--- src/rtl/cps2_video_pkg.sv ---
// Shared CPS2 video constants, pixel/control layouts and the arithmetic helpers
// used by the line-buffer scan-out path.
`timescale 1ns/1ps
package cps2_video_pkg;

   localparam int unsigned H_PIXELS  = 384;
   localparam int unsigned NUM_LBUF  = 40;
   localparam int unsigned LBUF_AW   = 14;
   localparam int unsigned V_CTR_MAX = 4;

   typedef struct packed {
      logic [3:0] bri;
      logic [3:0] r;
      logic [3:0] g;
      logic [3:0] b;
   } pixel_t;

   typedef struct packed {
      logic       hs;
      logic       vs;
      logic       de;
      logic       x_valid;
      logic [2:0] v_ctr;
   } ctl_t;

   // Row stride of 384 = 256 + 128; illegal rows fall back to row 0.
   function automatic logic [LBUF_AW-1:0] lbuf_addr(input logic [5:0] vcnt,
                                                    input logic [8:0] hcnt);
      logic [5:0] row;
      row = (vcnt < 6'(NUM_LBUF)) ? vcnt : 6'd0;
      return {row, 8'd0} + {1'b0, row, 7'd0} + 14'(hcnt);
   endfunction

   function automatic logic [7:0] chan_decode(input logic [3:0] c4, input logic [3:0] bri);
      logic [12:0] prod;
      prod = 13'({c4, c4}) * 13'({1'b0, bri} + 5'd16);
      return prod[12:5];
   endfunction

   function automatic logic [7:0] scanline_dim(input logic [7:0] c8, input logic [1:0] str);
      logic [1:0] sh;
      sh = 2'd3 - str;
      return (str == 2'd3) ? 8'd0 : c8 - (c8 >> sh);
   endfunction

endpackage

--- src/rtl/cps2_color_decode.sv ---
// One registered stage turning a CPS2 brightness/RGB444 word into RGB888.
`timescale 1ns/1ps
module cps2_color_decode
   import cps2_video_pkg::*;
(
   input  logic        clk,
   input  logic        rst_n,
   input  logic [15:0] pix,
   output logic [7:0]  r,
   output logic [7:0]  g,
   output logic [7:0]  b
);

   pixel_t p;
   assign p = pixel_t'(pix);

   always_ff @(posedge clk or negedge rst_n) begin
      if (!rst_n) begin
         r <= '0;
         g <= '0;
         b <= '0;
      end else begin
         r <= chan_decode(p.r, p.bri);
         g <= chan_decode(p.g, p.bri);
         b <= chan_decode(p.b, p.bri);
      end
   end

endmodule

--- src/rtl/lbuf_scanout.sv ---
// Line-buffer scan-out: RAM addressing, colour decode, blanking/scanlines and
// sync/DE delay so everything leaves RAM_LATENCY+3 cycles after it arrived.
`timescale 1ns/1ps
module lbuf_scanout
   import cps2_video_pkg::*;
#(
   parameter int unsigned RAM_LATENCY = 2
) (
   input  logic                 PCLK,
   input  logic                 reset_n,
   input  logic                 HSYNC_in,
   input  logic                 VSYNC_in,
   input  logic                 DE_in,
   input  logic [8:0]           hcnt_lbuf,
   input  logic [5:0]           vcnt_lbuf,
   input  logic [2:0]           v_ctr,
   input  logic [2:0]           sl_cfg,
   output logic [LBUF_AW-1:0]   rd_addr,
   input  logic [15:0]          rd_data,
   output logic [7:0]           R_out,
   output logic [7:0]           G_out,
   output logic [7:0]           B_out,
   output logic                 HSYNC_out,
   output logic                 VSYNC_out,
   output logic                 DE_out
);

   // Control must line up with the decode register: address stage + RAM + decode.
   localparam int unsigned DLY = RAM_LATENCY + 2;

   ctl_t       dly_q [DLY];
   ctl_t       ctl_in;
   ctl_t       ctl_d;
   logic       sl_en_l;
   logic [1:0] str_l;
   logic [7:0] dec_r, dec_g, dec_b;
   logic [7:0] r_d, g_d, b_d;

   assign ctl_in = '{hs: HSYNC_in, vs: VSYNC_in, de: DE_in,
                     x_valid: (hcnt_lbuf < 9'(H_PIXELS)), v_ctr: v_ctr};
   assign ctl_d  = dly_q[DLY-1];

   always_ff @(posedge PCLK or negedge reset_n) begin
      if (!reset_n) begin
         rd_addr <= '0;
         for (int i = 0; i < int'(DLY); i++) dly_q[i] <= '0;
      end else begin
         rd_addr  <= lbuf_addr(vcnt_lbuf, hcnt_lbuf);
         dly_q[0] <= ctl_in;
         for (int i = 1; i < int'(DLY); i++) dly_q[i] <= dly_q[i-1];
      end
   end

   // Unreset on purpose: only meaningful once a vsync has loaded it.
   always_ff @(posedge PCLK) begin
      if (!VSYNC_in) begin
         sl_en_l <= sl_cfg[0];
         str_l   <= sl_cfg[2:1];
      end
   end

   cps2_color_decode u_decode (
      .clk   (PCLK),
      .rst_n (reset_n),
      .pix   (rd_data),
      .r     (dec_r),
      .g     (dec_g),
      .b     (dec_b)
   );

   always_comb begin
      r_d = '0;
      g_d = '0;
      b_d = '0;
      if (ctl_d.de && ctl_d.x_valid) begin
         if (sl_en_l && (ctl_d.v_ctr == 3'(V_CTR_MAX))) begin
            r_d = scanline_dim(dec_r, str_l);
            g_d = scanline_dim(dec_g, str_l);
            b_d = scanline_dim(dec_b, str_l);
         end else begin
            r_d = dec_r;
            g_d = dec_g;
            b_d = dec_b;
         end
      end
   end

   always_ff @(posedge PCLK or negedge reset_n) begin
      if (!reset_n) begin
         R_out     <= '0;
         G_out     <= '0;
         B_out     <= '0;
         HSYNC_out <= 1'b0;
         VSYNC_out <= 1'b0;
         DE_out    <= 1'b0;
      end else begin
         R_out     <= r_d;
         G_out     <= g_d;
         B_out     <= b_d;
         HSYNC_out <= ctl_d.hs;
         VSYNC_out <= ctl_d.vs;
         DE_out    <= ctl_d.de;
      end
   end

endmodule

--- config.mk ---
export PLATFORM = asap7
export DESIGN_NAME = lbuf_scanout
export DESIGN_NICKNAME = d
export VERILOG_FILES = /design/src/rtl/cps2_video_pkg.sv /design/src/rtl/cps2_color_decode.sv /design/src/rtl/lbuf_scanout.sv
export SDC_FILE = /design/constraint.sdc
export NUM_CORES = 1
export LEC_CHECK = 0
export BUFFER_PORTS_ARGS = -buffer_cell BUFx2_ASAP7_75t_R
export CORE_UTILIZATION = 29
export CORNER = TC
export DETAILED_ROUTE_END_ITERATION = 7
export MAX_ROUTING_LAYER = M5
export PLACE_DENSITY_LB_ADDON = 0.05
export SYNTH_ARGS = -nofsm -noshare
export SYNTH_HDL_FRONTEND = slang
export SYNTH_SLANG_ARGS = --single-unit
--- constraint.sdc ---
# times in ps, capacitances in fF
create_clock -name PCLK -period 1982 [get_ports PCLK]
set_input_delay 297.3 -clock PCLK [delete_from_list [all_inputs] [get_ports PCLK]]
set_output_delay 297.3 -clock PCLK [all_outputs]
set_load 5 [all_outputs]
# --- After elaboration in Yosys (flattened, before gate mapping) ---
# Cells that the tools add are included.
op_classes:
  addsub: 7
  multipliers: 3
  n_lt_le_gt_ge: 2
  n_eq_ne: 2
  shift: 3
  mux: 10
  n_reduce_logical: 2
ops:
  columns: ["operator", "n"]
  rows:
  - ["two-way mux 8 bit", 9]
  - ["multiplier 8 x 13 -> 13 bit", 3]
  - ["right shift 8 x 2 -> 8 bit", 3]
  - ["subtractor 8 bit", 3]
  - ["adder 14 x 13 -> 14 bit", 1]
  - ["adder 14 x 9 -> 14 bit", 1]
  - ["< comparator 9 bit, second input constant", 1]
  - ["adder 4 x 5 -> 6 bit, second input constant", 1]
  - ["< comparator 6 bit, second input constant", 1]
  - ["two-way mux 6 bit", 1]
  - ["== test 3 bit, second input constant", 1]
  - ["== test 2 bit, second input constant", 1]
  - ["logical AND 1 bit", 2]
  - ["subtractor 2 bit, first input constant", 1]
totals:
  ff_bits: 96
  in_bits: 42
  out_inout_bits: 41

# --- Logic depth before layout (Yosys ltp) ---
logic_depth:
  ltp_word: 6
  mapped_depth: 17

# --- Hierarchy ---
# A second synthesis with hierarchy kept.
hier_totals:
  cells_unflattened: 990
  hier_area_um2: 126.132
by_module_without_submodules:
  columns: ["mod", "n_inst", "cells_each", "area_each_um2"]
  rows:
  - ["lbuf_scanout", 1, 498, 67.316]
  - ["cps2_color_decode", 1, 492, 58.816]

# --- Least setup slack after synthesis ---
# Ideal clock, no wire load.
synth_timing:
  path_type: "input to register"
  from: "input rd_data[12]"
  to: "register u_decode.g[6]"
  setup_ps: 18.9
  arrival_ps: 860.1
  required_time_ps: 1963.1
  path_slack_ps: 1103.1
  path_stages: 16
  cell_sequence: "BUFx2 -> BUFx2 -> AND2x2 -> FAx1 -> AO21x1 -> OAI21x1 -> AO32x1 -> FAx1 -> INVx1 -> OA21x2 -> AO32x1 -> MAJx2 -> MAJx2 -> MAJx2 -> OA21x2 -> XOR2x2"
synth_between:
  elab_chain_cells: 2
synth_rtl:
  columns: ["item", "line_no", "source"]
  rows:
  - ["from (decl)", "lbuf_scanout.sv:19", "input logic [15:0] rd_data,"]
  - ["adder 4 x 5 -> 6 bit", "cps2_video_pkg.sv:36", "prod = 13'({c4, c4}) * 13'({1'b0, bri} + 5'd16);"]
  - ["multiplier 8 x 13 -> 13 bit", "cps2_video_pkg.sv:36", null]
  - ["to (signal assigned)", "cps2_color_decode.sv:24", "g <= chan_decode(p.g, p.bri);"]
  - ["to (decl)", "cps2_color_decode.sv:10", "output logic [7:0] g,"]
# No other way between the ends.
# A chain may end at the register's enable or synchronous reset.

# --- Worst setup path in the final report ---
layout_timing:
  from: "input rd_data[14]"
  to: "register u_decode.g[6]"
# The elaborated chain is that of the path after synthesis.

==> metrics.md <==
| Metric | Value |
|---|---|
| Status | complete, no violations |
| Worst R2R Start | str_l[1] |
| Final Cycle Share | 0.425 |
| Arr. time, crit path | 893 ps |
| Min cycle time layout | 843 ps |
| Area share of fa/ha/maj cells after synthesis | 0.0990 |
| Main combinational cell family by area after synthesis | compound AO/OA/AOI/OAI gates |
| Synth cell types | 42 |
| Core area | 402 sq um |
| # clock sinks | 96 |
| Routability cong. | 0.557 |
| Startpoint type of the worst setup path | input pin |
| # fillers | 2059 |
| Crit path kind | in2reg |
| Net switching power | 0.000108 W |
| Clock Tree Root | BUFx4 |
| Reg2reg path depth | 14 |
| Slew @ Worst Pin | 187 ps |
| R2r endpoint | R_out[5] |
| Vias/cell | 6.45 |
| GRT Overall Usage | 0.0754 |
| Final setup viols | 0 |
| Endpoints failing hold | 0 |
| WL final | 2310 um |
| Min-delay src | dly_q[27] |
| Hold Path Stages | 1 |
| Reg power frac | 0.280 |
| M3 routed wirelength | 1010 um |
| Hold_buf cts | 0 |
| 1st-iter DRT viols | 199 |
| Hold Path End | dly_q[20] |
| Longest Clk Path Bufs | 2 |
| DRT Pass-1 Iters | 4 |
| Min-delay worst type | reg2reg |
| Row count | 74 |
| Post-placement setup slack | 1067 ps |
| Post-synthesis register bit count | 96 |
| Die ar. | about 500 sq um |
| Detail Placement HPWL | 1820 um |
| Relative max-transition margin | 0.417 |
| Ant diodes | 0 |
| Post-CTS setup repair buffer count | 0 |
| Top Metal Used | M5 |
| CTS tree | done |
| Post-Synthesis Cell Area | approximately 120 sq um |
| Seq/Total Area, Yosys | 0.305 |
| Die Y | 22.2 um |
| Share of cells above drive strength 1 | 0.374 |
| Final ANT Viol Nets | 0 |
| Static leakage | around 87 nW |
| Compound-Gate Fraction of Synth Area | 0.203 |
| Placed insts | 1188 |
| Max-Cap Viols | 0 |
| Final setup skew | around 5.6 ps |
| Crit Path Max Fanout | 24 |
| Synthesized-area fraction occupied by xor and xnor cells | 0.125 |
| Die X | between 20 and 25 um |
| Cts repair resizes | 0 |
| Vias in the first global route | 7012 |
| Largest net degree at the start of global routing | 60 |
| Vias | 7762 |
| First-pass GRT wire length | 3670 um |
| PortBufs | 82 |
| H-tree Lvls | 3 |
| Internal power | roughly 0.00016 W |
| Nets | 1126 |
| M4 wire len | between 100 and 150 um |
| Drt drc | 0 |
| Simple-Gate Fraction of Synth Area | 0.183 |
| FF-to-FF setup slack | about 1400 ps |
| Net Sw Frac | 0.400 |
| Slew Limit Fails | 0 |
| RSZ-0062 raised after global routing | no |
| Io pins | 83 |
| Mapped Cells | approximately 900 |
| Setup TNS | 0 ps |
| CTS Buf Count | 9 |
| Setup slack after layout | 1139 ps |
| Syn avg cell area | ~0.13 sq um |
| FMAX | between 1000 and 1500 MHz |
| Pwr dens | ~2100 nW/um^2 |
| Clock insertion delay at the later pin of the skew report | 70 ps |
| DR WL/cell | ~1.9 um |
| Initial core utilization | 0.294 |
| Routed length on M2 | 1120 um |
| Finished Layout Cells | 1204 |
| VDD IR-drop max | 451 uV |
| Clock slew at reported path FFs | 28 ps |
| Total gr overflow | 0 |
| WP data required | 2032 ps |
| Synthesis Warnings | 1 |
| Syn-to-layout area delta | 11.0% |
| Power share of the clock group | 0.142 |
| CP Capture Type | flip-flop |
| Logic pwr share | 0.578 |
## how the worst max path moves through the flow
stage,start,end,slack [ps],cells past startpoint
global route,rd_data[14],u_decode.g[6],1122,15
detailed placement,rd_data[14],u_decode.g[6],1067,15
global placement,rd_data[14],u_decode.g[6],1075,15
CTS,rd_data[14],u_decode.g[6],1142,15
floorplan,rd_data[12],u_decode.g[6],1103,16
finish,rd_data[14],u_decode.g[6],1139,15
## state kept, by name, summed over array words and instances (netlist names)
register	flops
u_decode.g	8
VSYNC_out	1
dly_q	21
sl_en_l	1
HSYNC_out	1
DE_out	1
ctl_d	7
B_out	8
rd_addr	14
R_out	8
str_l	2
G_out	8
u_decode.b	8
u_decode.r	8
## kinds of logic (layout without fill, tap and decap cells)
| group | count (synthesis) | after routing |
|---|---|---|
| DFF | 96 | 96 |
| xor gates and xnor gates | 91 | 91 |
| buffers and inverters | 185 | 245 |
| AOI/OAI and AO/OA | 222 | 222 |
| and+or+nand+nor | 238 | 238 |
| adders and majority gates | 71 | 71 |
| other | 1 | 93 |
## layer usage
| metal | global-route usage | up-vias |
|---|---|---|
| M1 | - | 3087 |
| M2 | 0.155 | 4366 |
| M3 | 0.102 | 257 |
| M4 | 0.00907 | 52 |
| M5 | 0.0191 | 0 |
| M6 | - | 0 |
| M7 | - | - |
## cells in the mapped netlist
library cell / count / share of area
OR2x2: 9 / 0.0066
AO32x1: 16 / 0.016
AO221x1: 9 / 0.011
OAI22x1: 3 / 0.0037
BUFx2: 32 / 0.020
INVx2: 2 / 0.00098
NAND2x1: 60 / 0.044
AO21x1: 65 / 0.048
NAND2x2: 2 / 0.0025
AND5x1: 3 / 0.0030
BUFx6f: 2 / 0.0025
AOI22x1: 2 / 0.0025
OA211x2: 29 / 0.029
TIEHIx1: 1 / 0.00037
NOR2x1: 23 / 0.017
DFFHQNx1: 3 / 0.0074
BUFx4f: 2 / 0.0020
NOR2x2: 1 / 0.0012
BUFx12f: 2 / 0.0044
AO33x2: 1 / 0.0012
FAx1: 33 / 0.057
XNOR2x2: 50 / 0.068
XNOR2x1: 12 / 0.018
NAND3x1: 1 / 0.0014
NOR3x1: 3 / 0.0041
AO22x1: 8 / 0.0089
AND3x1: 32 / 0.024
BUFx3: 5 / 0.0037
AOI21x1: 19 / 0.019
XOR2x2: 29 / 0.039
INVx1: 140 / 0.052
OR3x1: 21 / 0.016
AOI211x1: 1 / 0.0015
AND2x2: 74 / 0.055
AND4x1: 4 / 0.0034
AND2x4: 4 / 0.0049
OAI21x1: 16 / 0.016
OA22x2: 5 / 0.0062
MAJx2: 38 / 0.042
OR4x1: 1 / 0.00086
DFFASRHQNx1: 93 / 0.30
OA21x2: 48 / 0.041
## final cells by class
class / instances / area [sq um] / area share
inverters: 142 / 6.24 / 0.0474
well taps: 148 / 4.32 / 0.0328
clock inverters: 2 / 0.175 / 0.00133
tie cells: 93 / 4.07 / 0.0309
flip-flops and latches: 96 / 36.1 / 0.275
clock buffers: 14 / 1.95 / 0.0149
multi-input cells: 622 / 72.2 / 0.549
repair buffers: 87 / 6.43 / 0.0489
## critical path, stage by stage
cell	delay (ps)
BUFx2	49
AND2x2	41
FAx1	103
AO21x1	46
OAI21x1	9
AO32x1	37
FAx1	67
INVx1	26
OA21x2	28
AO32x1	39
MAJx2	32
MAJx2	31
MAJx2	28
OA21x2	25
XOR2x2	32
## placed cells by master, fill, tap and decap left out, types with 5 or more instances in the layout
cell type / Yosys / final
AND2x2: 74 / 74
AND3x1: 32 / 32
AO21x1: 65 / 65
AO221x1: 9 / 9
AO22x1: 8 / 8
AO32x1: 16 / 16
AOI21x1: 19 / 19
BUFx2: 32 / 82
BUFx3: 5 / 6
BUFx4: 0 / 9
DFFASRHQNx1: 93 / 93
FAx1: 33 / 33
INVx1: 140 / 140
MAJx2: 38 / 38
NAND2x1: 60 / 60
NOR2x1: 23 / 23
OA211x2: 29 / 29
OA21x2: 48 / 48
OA22x2: 5 / 5
OAI21x1: 16 / 16
OR2x2: 9 / 9
OR3x1: 21 / 21
TIEHIx1: 1 / 93
XNOR2x1: 12 / 12
XNOR2x2: 50 / 50
XOR2x2: 29 / 29
## stage by stage
stage / cell area [sq um] / hold WS [ps] / util / power (W)
final: 132 / 41.6 / 0.327 / 0.000270
after global routing: 132 / 44.2 / 0.327 / 0.000283
after CTS: 132 / 43.6 / 0.327 / 0.000274
after detailed placement: 129 / 47.0 / 0.322 / 0.000235
after global placement: 129 / 46.7 / 0.322 / 0.000235
after floorplan: 122 / 46.6 / - / 0.000216
## power by group through the flow
stage,combinational [W],clock [W],sequential (W)
2_1_floorplan,0.000141,0,0.0000753
3_3_place_gp,0.000158,0,0.0000775
3_5_place_dp,0.000158,0,0.0000775
4_1_cts,0.000158,0.0000399,0.0000759
5_1_grt,0.000165,0.0000415,0.0000769
6_report,0.000156,0.0000383,0.0000757
Note: power is estimated with default switching activity, not from simulation.
